`config.mk`:
```
export PLATFORM = ihp-sg13g2
export DESIGN_NAME = clock_gen_ctrl
export DESIGN_NICKNAME = d
export VERILOG_FILES = /design/src/rtl/clock_gen_ctrl.sv
export SDC_FILE = /design/constraint.sdc
export NUM_CORES = 1
export LEC_CHECK = 0
export BUFFER_PORTS_ARGS = -buffer_cell sg13g2_buf_2
export CORE_ASPECT_RATIO = 1.4
export CORE_UTILIZATION = 45
export DETAILED_ROUTE_END_ITERATION = 8
export PLACE_DENSITY = 0.7
export SLEW_MARGIN = 20
export SYNTH_ARGS = -nofsm -noshare
export SYNTH_HDL_FRONTEND = slang
export SYNTH_SLANG_ARGS = --single-unit
```
`constraint.sdc`:
```
create_clock -name clk_in -period 1.2 [get_ports clk_in]
set_input_delay 0.18 -clock clk_in [delete_from_list [all_inputs] [get_ports clk_in]]
set_output_delay 0.18 -clock clk_in [all_outputs]
set_load 0.02 [all_outputs]
```
`src/rtl/clock_gen_ctrl.sv`:
```
// Purpose: programmable clk_in divider with start/stop sequencing and a glitch-free divisor update port.
// Latency: first clk_out rise H+1 cycles after RUN entry; new H and stops take effect at the next full-period boundary.
// Backpressure: cfg_ready low while a divisor update or stop is pending (PEND/STOP); high in IDLE and RUN.
module clock_gen_ctrl #(
  parameter int CNT_W        = 16,
  parameter int DEFAULT_HALF = 24
) (
  input  logic             clk_in,
  input  logic             rst_n,
  input  logic             en,
  input  logic             cfg_valid,
  input  logic [CNT_W-1:0] cfg_half,
  output logic             cfg_ready,
  output logic             clk_out,
  output logic             tick,
  output logic             running
);

  localparam logic [CNT_W-1:0] RST_HALF = CNT_W'(DEFAULT_HALF);

  typedef enum logic [1:0] {
    IDLE = 2'd0,
    RUN  = 2'd1,
    PEND = 2'd2,
    STOP = 2'd3
  } state_t;

  state_t           state_q, state_d;
  logic [CNT_W-1:0] half_q, half_d;
  logic [CNT_W-1:0] shadow_q, shadow_d;
  logic [CNT_W-1:0] cnt_q, cnt_d;
  logic             clk_out_q, clk_out_d;
  logic             tick_q, tick_d;
  logic             running_q, running_d;

  logic             at_top;
  logic             boundary;
  logic             cfg_acc;

  // Ready depends only on the current state so the host sees no path from its own inputs.
  assign cfg_ready = (state_q == IDLE) || (state_q == RUN);
  assign cfg_acc   = cfg_valid && cfg_ready;
  assign at_top    = (cnt_q == half_q);
  // A falling edge that completes a full period: the only safe point to change H or stop.
  assign boundary  = at_top && clk_out_q;

  // Next-state, half-period counter and divided-clock logic.
  always_comb begin
    state_d   = state_q;
    half_d    = half_q;
    shadow_d  = shadow_q;
    cnt_d     = cnt_q;
    clk_out_d = clk_out_q;

    // Free-running count in every active state; IDLE overrides below.
    if (at_top) begin
      cnt_d     = '0;
      clk_out_d = ~clk_out_q;
    end else begin
      cnt_d = cnt_q + CNT_W'(1);
    end

    case (state_q)
      IDLE: begin
        cnt_d     = '0;
        clk_out_d = 1'b0;
        // Direct write is safe here because nothing is being generated.
        if (cfg_acc) begin
          half_d = cfg_half;
        end
        if (en) begin
          state_d = RUN;
        end
      end
      RUN: begin
        // A cfg accept wins over a stop; the stop is re-evaluated once the update lands.
        if (cfg_acc) begin
          shadow_d = cfg_half;
          state_d  = PEND;
        end else if (!en) begin
          state_d = STOP;
        end
      end
      PEND: begin
        if (boundary) begin
          half_d    = shadow_q;
          cnt_d     = '0;
          clk_out_d = 1'b0;
          state_d   = en ? RUN : IDLE;
        end
      end
      STOP: begin
        // Returning to RUN keeps counting, so the phase is undisturbed.
        if (en) begin
          state_d = RUN;
        end else if (boundary) begin
          cnt_d     = '0;
          clk_out_d = 1'b0;
          state_d   = IDLE;
        end
      end
      default: begin
        state_d   = IDLE;
        cnt_d     = '0;
        clk_out_d = 1'b0;
      end
    endcase
  end

  // Tick marks the cycle clk_out becomes high; running mirrors the registered state.
  always_comb begin
    tick_d    = clk_out_d && !clk_out_q;
    running_d = (state_d != IDLE);
  end

  // State and output registers, all cleared asynchronously.
  always_ff @(posedge clk_in or negedge rst_n) begin
    if (!rst_n) begin
      state_q   <= IDLE;
      half_q    <= RST_HALF;
      shadow_q  <= '0;
      cnt_q     <= '0;
      clk_out_q <= 1'b0;
      tick_q    <= 1'b0;
      running_q <= 1'b0;
    end else begin
      state_q   <= state_d;
      half_q    <= half_d;
      shadow_q  <= shadow_d;
      cnt_q     <= cnt_d;
      clk_out_q <= clk_out_d;
      tick_q    <= tick_d;
      running_q <= running_d;
    end
  end

  assign clk_out = clk_out_q;
  assign tick    = tick_q;
  assign running = running_q;

endmodule

```
==> flow_summary.toml, run 1 <==
[yosys]
synth_commonest_cells = "dfrbpq_1, mux2_1, xor2_1"
yosys_warnings = 1
synth-seq-cells = 53
synthMuxAreaShare_pct = 18.22
synth_comb_area_leader = "multiplexers"
ys.flop_type = "dfrbpq_1"
synth_area_leaders = "dfrbpq_1, mux2_1, xor2_1, nor2_1, xnor2_1"
synth_compound_area_share_pct = 1.188
synth.most_common_cell = "dfrbpq_1"
synth_top_cell_by_area = "dfrbpq_1"
syn-instance-count = 206
synth.avg_cell_area_um2 = 22.24
syn_area_um2 = 4581
syn-num-nets = 226
synth-xor-area-share_pct = 10.14
seq_area_frac_synth_pct = 56.67
synthDistinctLibCells = 22
yosys.area_share.simple_pct = 10.57
yosysTopAreaCellShare_pct = 56.67

[placement]
post-place-ws_ns = -0.1440
gp_congestion = 0.4748
portBuffers = 23
dpl_cell_area_um2 = 5167
dpl.hpwl_um = 5189

[power_and_ir_drop]
p_leak_uw = 0.3168
total_power_uw = 5834
ir_drop_v = 0.008131
power_density_nw_per_um2 = 1072

[cts]
clk_pin_slew_ns = 0.05
clock_sinks = 53
clock_path_buffers = 2
cts.htree.levels = 3
insertion_delay_ns = 0.24
cts_tree = "built"
numCtsBuffers = 9
root_buffer = "buf_4"
hold_buffers = 0

[routing]
totalWireLength_um = 6901
vias = 1708
viasPerCell = 5.712
wl_metal2_um = 4121
drt_iter0_drc = 81
metal4_length_um = 59
antenna_left = 0
first_pass_iters = 4
drcViolationCount = 0
metal3RoutedLength_um = 2720
wl_per_cell_um = 23.08

[outcome]
violations = "setup timing"
status = "complete, but fails checks"

[floorplanning]
dieArea_um2 = 18570
die_w_um = 120.3
row_count = 31
ioPinCount = 24
fp.dieH_um = 154.4
core_area_um2 = 9956
taps = 0
initial_utilization_pct = 46.02

[global_route]
grt_usage_pct = 5.604
grt_overflow = 0
grt_first_pass_wirelength_um = 11480
grt_pass1_vias = 1863
antenna_found_initial = 0
grt_start_max_net_pins = 9

[sta]
setup_viol = 24
finClkSkew_ns = 0.007599
hold_viol = 0
tightestPinTransition_ns = 0.2345
rsz0062_at_grt = "yes"
max_freq_mhz = 780.8
fin_ws_ns = -0.08076
period_share_pct = 106.7
slew_headroom_pct = 90.65
post-route-min-period_ns = 1.281
slew_violations = 0
drv_fanout = 0

[worst_setup_path]
critical_path.startpoint_type = "register"
cp_max_fo = 7
critical_path_arrival_ns = 1.40
crit_type = "reg2reg"
end_kind = "register"
worstPathRequired_ns = 1.32

[cells_and_area]
final_nets = 314
final_util_pct = 54.67
drive_gt1_share_pct = 21.74
area_growth_pct = 18.81
final_area_um2 = 5443
antenna_cells = 0

[hold_path]
hp-class = "in2reg"

[flow_run]
maxCapViolations = 0
==> layout make-up <==
cell class | count | area, µm²
multi-input cells | 140 | 1885
inverters | 5 | 27.22
flip-flops and latches | 53 | 2616
clock buffers | 13 | 159.7
repair buffers | 85 | 738.5
fillers | 524 | 4512
clock inverters | 3 | 16.33
==> critical path: stages, from the launching register on <==
cell	delay, ns
dfrbpq_2	0.20
xor2_1	0.11
nor4_2	0.18
nand4_1	0.19
o21ai_1	0.12
buf_2	0.13
buf_8	0.09
mux2_1	0.15
==> per-layer routing <==
metal	GRT usage, %	share of wire [%]	vias up
Metal1	-	-	931
Metal5	0	0	-
Metal4	0	0.85	0
Metal2	15.22	60	759
Metal3	7.949	39	18
==> flip-flops by register name (all words and copies together), names as in the netlist <==
name / count
half_q: 16
cnt_q: 16
clk_out: 1
shadow_q: 16
tick: 1
state_q: 2
running: 1
==> per-stage QoR <==
stage / TNS, ns / hold WS, ns / cells
final: -1.336 / 0.1308 / 299
after CTS: -1.436 / 0.1256 / 296
after floorplan: -0.5137 / 0.2738 / 206
after global placement: -2.521 / 0.3093 / 278
after global routing: -4.656 / 0.1185 / 299
after detailed placement: -3.320 / 0.3097 / 278
==> power by group <==
part	switching, µW	total [µW]	internal [µW]
combinational	681	1690	1010
sequential	214	3440	3220
clock	384	706	321
==> layout by cell type, fill, tap and decap left out, types with 8 or more instances in the layout <==
master    count
buf_1        49
buf_2        36
buf_4        10
dfrbpq_1     42
dfrbpq_2     11
inv_1         8
mux2_1       46
nor2_1       19
xor2_1       25
==> final timing paths <==
path,slack [ns],endpoint,depth (start not counted),start
min,0.13,running$_DFF_PN0_,2,en
max reg2reg,-0.08,half_q[13]$_DFFE_PN0P_,7,cnt_q[8]$_DFF_PN0_
max,-0.08,half_q[13]$_DFFE_PN0P_,7,cnt_q[8]$_DFF_PN0_
max in group asynchronous,0.70,cnt_q[12]$_DFF_PN0_,2,rst_n
min in group asynchronous,0.19,half_q[4]$_DFFE_PN1P_,1,rst_n
min reg2reg,0.32,shadow_q[6]$_DFFE_PN0P_,1,shadow_q[6]$_DFFE_PN0P_
==> kinds of logic (layout without fill, tap and decap cells) <==
logic type,count (synthesis),in the layout
AO/OA/AOI/OAI,6,6
XOR/XNOR,32,32
buffers and inverters,13,106
flip-flops,53,53
multiplexers,46,46
AND/OR/NAND/NOR,56,56
==> what timing repair did <==
item,4_1_cts,5_1_grt
gates cloned,0,0
setup buffers,2,3
gates resized for setup,9,5
pin swaps,4,3
endpoints found under the setup margin,35,36
(Power assumes the default switching activity.)
==> inputs of run 2 (changes only) <==
MAX_ROUTING_LAYER = Metal4   (was default)
==> flow_summary.toml, run 2 (synthesis gave the netlist of run 1 again) <==
[sta]
slew_headroom_pct = 90.61
fin_ws_ns = -0.07882
drv_fanout = 0
slew_violations = 0
setup_viol = 24
finClkSkew_ns = 0.006746
hold_viol = 0
tightestPinTransition_ns = 0.2354
post-route-min-period_ns = 1.279
rsz0062_at_grt = "yes"
fin_tns_setup_ns = -1.312
max_freq_mhz = 782.0
period_share_pct = 106.6

[cts]
cts_tree = "built"
clock_sinks = 53
root_buffer = "buf_4"
insertion_delay_ns = 0.23
numCtsBuffers = 9
cts.htree.levels = 3
clock_path_buffers = 2
hold_buffers = 0
clk_pin_slew_ns = 0.05

[outcome]
violations = "setup timing"
status = "complete, but fails checks"

[worst_setup_path]
crit_type = "reg2reg"
cp_max_fo = 7
end_kind = "register"
reg2reg_slack_ns = -0.08
worstPathRequired_ns = 1.32
critical_path_arrival_ns = 1.40
reg2reg_from = "cnt_q[8]$_DFF_PN0_"
critical_path.startpoint_type = "register"
r2r_end = "half_q[13]$_DFFE_PN0P_"
reg2reg_depth = 7

[global_route]
grt_usage_pct = 7.743
grt_first_pass_wirelength_um = 11510
grt_overflow = 0
grt_pass1_vias = 1881
antenna_found_initial = 0
grt_start_max_net_pins = 9

[placement]
dpl.hpwl_um = 5189
post-place-ws_ns = -0.1440
placed_cells = 278
gp_congestion = 0.5867
portBuffers = 23
dpl_cell_area_um2 = 5167

[routing]
metal4_length_um = 76
drcViolationCount = 0
vias = 1692
drt_iter0_drc = 65
viasPerCell = 5.659
first_pass_iters = 4
antenna_left = 0
wl_metal2_um = 4084
wl_per_cell_um = 23.11
metal3RoutedLength_um = 2748
totalWireLength_um = 6910

[hold_path]
hp-class = "in2reg"
hold_start = "en"
hold_path_end = "running$_DFF_PN0_"
hold_depth = 2

[cells_and_area]
fillers = 524
area_growth_pct = 18.81
layoutNonFillerInstCount = 299
antenna_cells = 0
final_nets = 314
reg_top3 = "cnt_q: 16 flops, half_q: 16 flops, shadow_q: 16 flops"
multi_input_area_um2 = 1885
drive_gt1_share_pct = 21.74
layout_common_cells = "buf_1, mux2_1, dfrbpq_1"
final_area_um2 = 5443
regArea_um2 = 2616
layout_commonest_cell = "buf_1"

[power_and_ir_drop]
p_leak_uw = 0.3168
ir_drop_v = 0.008059
power_density_nw_per_um2 = 1071

[floorplanning]
taps = 0
fp.dieH_um = 154.4
row_count = 31
core_area_um2 = 9956
dieArea_um2 = 18570
die_w_um = 120.3
ioPinCount = 24
initial_utilization_pct = 46.02

[flow_run]
maxCapViolations = 0
## run 2: cell counts in the layout (fill, tap and decap cells not counted)
No cell type changed its count.
## run 2: stage by stage
stage / total power, µW / hold slack (ns) / util (%)
2_1_floorplan: 4610 / 0.2738 / -
3_3_place_gp: 5047 / 0.3093 / 51.90
3_5_place_dp: 5081 / 0.3097 / 51.90
4_1_cts: 5850 / 0.1256 / 54.36
5_1_grt: 6134 / 0.1184 / 54.67
6_report: 5828 / 0.1335 / 54.67
## run 2: how the worst max path moves through the flow
stage | start | to | slack, ns | cells past startpoint
2_1_floorplan | cnt_q[10]$_DFF_PN0_ | half_q[10]$_DFFE_PN0P_ | -0.05 | 8
3_3_place_gp | cnt_q[14]$_DFF_PN0_ | half_q[2]$_DFFE_PN0P_ | -0.12 | 7
3_5_place_dp | cnt_q[15]$_DFF_PN0_ | half_q[13]$_DFFE_PN0P_ | -0.14 | 7
4_1_cts | cnt_q[10]$_DFF_PN0_ | half_q[13]$_DFFE_PN0P_ | -0.08 | 7
5_1_grt | cnt_q[8]$_DFF_PN0_ | half_q[0]$_DFFE_PN0P_ | -0.18 | 7
6_report | cnt_q[8]$_DFF_PN0_ | half_q[13]$_DFFE_PN0P_ | -0.08 | 7
## run 2: layout make-up
cell class,instances,area share [%]
timing repair buffer,85,13.57
clock inverter,3,0.3000
inverter,5,0.5000
sequential,53,48.07
multi-input combinational,140,34.63
clock buffer,13,2.933
## run 2: where the power goes
group	switching (µW)	internal, µW
sequential	214	3230
combinational	680	1010
clock	378	321
total	1270	4550
## run 2: timing repair
item | 4_1_cts | 5_1_grt
gates cloned | 0 | 0
setup endpoints to repair | 35 | 36
gates resized for setup | 9 | 5
setup buffers | 2 | 3
pin swaps | 4 | 3
## run 2: routing by layer
layer / vias up / GRT usage [%] / part of all wire, %
Metal1: 929 / - / -
Metal3: 15 / 7.949 / 40
Metal2: 748 / 15.22 / 59
Metal5: - / - / 0
Metal4: 0 / 0 / 1.1
## run 2: critical path: stages, from the launching register on
cell      delay (ns)
dfrbpq_2        0.20
xor2_1          0.11
nor4_2          0.18
nand4_1         0.19
o21ai_1         0.12
buf_2           0.13
buf_8           0.09
mux2_1          0.15
==> inputs of run 3 (changes only) <==
PLACE_DENSITY = 0.68   (was 0.7)
==> flow_summary.toml, run 3 (synthesis gave the netlist of run 1 again) <==
[global_route]
grt_first_pass_wirelength_um = 11040
grtUsagemetal2_pct = 13.51
grt_usage_pct = 7.415
grt_use_metal3_pct = 8.283
grt_start_max_net_pins = 9
grt_overflow = 0
metal4_usage_pct = 0.2239
antenna_found_initial = 0
top_usage_layer = "Metal2"
grt_pass1_vias = 1910

[cts]
cts_tree = "built"
clock_path_buffers = 2
root_buffer = "buf_4"
clk_pin_slew_ns = 0.05
cts.htree.levels = 3
hold_buffers = 0
clock_sinks = 53
insertion_delay_ns = 0.23
numCtsBuffers = 9

[cells_and_area]
area_growth_pct = 18.93
antenna_cells = 0
final_nets = 316
reg_top3 = "cnt_q: 16 flops, half_q: 16 flops, shadow_q: 16 flops"
layoutNonFillerInstCount = 301
layout_commonest_cell = "buf_1"
drive_gt1_share_pct = 19.93
layout_common_cells = "buf_1, mux2_1, dfrbpq_1"

[worst_setup_path]
worstPathRequired_ns = 1.32
critical_path.startpoint_type = "register"
end_kind = "register"
critical_path_arrival_ns = 1.37
cp_max_fo = 7
crit_type = "reg2reg"

[floorplanning]
taps = 0
fp.dieH_um = 154.4
dieArea_um2 = 18570
row_count = 31
core_area_um2 = 9956
ioPinCount = 24
die_w_um = 120.3
initial_utilization_pct = 46.02

[hold_path]
hp-class = "in2reg"

[sta]
holdWs_ns = 0.1262
period_share_pct = 104.5
hold_viol = 0
drv_fanout = 0
rsz0062_at_grt = "yes"
max_freq_mhz = 797.7
slew_violations = 0
setup_viol = 16
slew_headroom_pct = 90.89
fin_ws_ns = -0.05364
fin_tns_setup_ns = -0.7260
post-route-min-period_ns = 1.254
finClkSkew_ns = 0.003632
tightestPinTransition_ns = 0.2285

[placement]
post-place-ws_ns = -0.1463
dpl.hpwl_um = 5047
gp_congestion = 0.6109
portBuffers = 23
placed_cells = 283

[routing]
vias = 1689
drt_iter0_drc = 56
totalWireLength_um = 6513
drcViolationCount = 0
wl_per_cell_um = 21.64
antenna_left = 0
first_pass_iters = 4
viasPerCell = 5.611

[power_and_ir_drop]
p_leak_uw = 0.3143
total_power_uw = 5775
comb_power_share_pct = 28.6
power_frac_clock_pct = 12.0
power.switching_uw = 1233
p_int_uw = 4542
power_density_nw_per_um2 = 1060
swShare_pct = 21.34
ir_drop_v = 0.01350
seqPwrFrac_pct = 59.5

[flow_run]
maxCapViolations = 0

[outcome]
status = "complete, but fails checks"
violations = "setup timing"
## run 3: cell count changes in the layout (fill, tap and decap cells not counted), sizes merged
cell  delta
buf      +2
## run 3: power by group through the flow
| stage | combinational [µW] | sequential (µW) | clock, µW |
|---|---|---|---|
| detailed placement | 1620 | 3470 | 0 |
| global placement | 1610 | 3460 | 0 |
| floorplan | 1160 | 3450 | 0 |
| global route | 1820 | 3490 | 789 |
| finish | 1650 | 3430 | 692 |
| CTS | 1660 | 3440 | 727 |
## run 3: critical path, stage by stage, from the launching register on
cell	delay, ns
dfrbpq_1	0.20
xor2_1	0.12
nor4_2	0.16
nand4_1	0.17
o21ai_1	0.12
buf_2	0.12
buf_8	0.09
mux2_1	0.16
## run 3: what timing repair did
action,CTS,global route
setup buffers,1,2
endpoints found under the hold margin,0,0
setup endpoints to repair,36,36
pin swaps,3,2
gates resized for setup,6,4
## run 3: per-stage QoR
stage	instance area [µm²]	util, %
after floorplan	4594	-
after global placement	5202	52.25
after detailed placement	5202	52.25
after CTS	5416	54.40
after global routing	5449	54.73
final	5449	54.73
## run 3: path summary, 6_finish.rpt
check / start / to / slack [ns] / depth (start not counted)
min: en / running$_DFF_PN0_ / 0.13 / 2
max in group asynchronous: rst_n / half_q[8]$_DFFE_PN0P_ / 0.69 / 3
min in group asynchronous: rst_n / cnt_q[0]$_DFF_PN0_ / 0.19 / 1
min reg2reg: shadow_q[6]$_DFFE_PN0P_ / shadow_q[6]$_DFFE_PN0P_ / 0.32 / 1
max: cnt_q[15]$_DFF_PN0_ / half_q[9]$_DFFE_PN0P_ / -0.05 / 7
max reg2reg: cnt_q[15]$_DFF_PN0_ / half_q[9]$_DFFE_PN0P_ / -0.05 / 7
## run 3: final cells by class
cell class,count,area (µm²)
Inverter,5,27.22
Multi-Input combinational cell,140,1885
Sequential cell,53,2611
Fill cell,531,4507
Timing Repair Buffer,87,749.3
Clock buffer,13,159.7
Clock inverter,3,16.33
## run 3: per-layer routing
metal	routed length (µm)	up-vias
Metal5	0	-
Metal4	153	0
Metal3	2707	21
Metal2	3652	727
Metal1	-	941
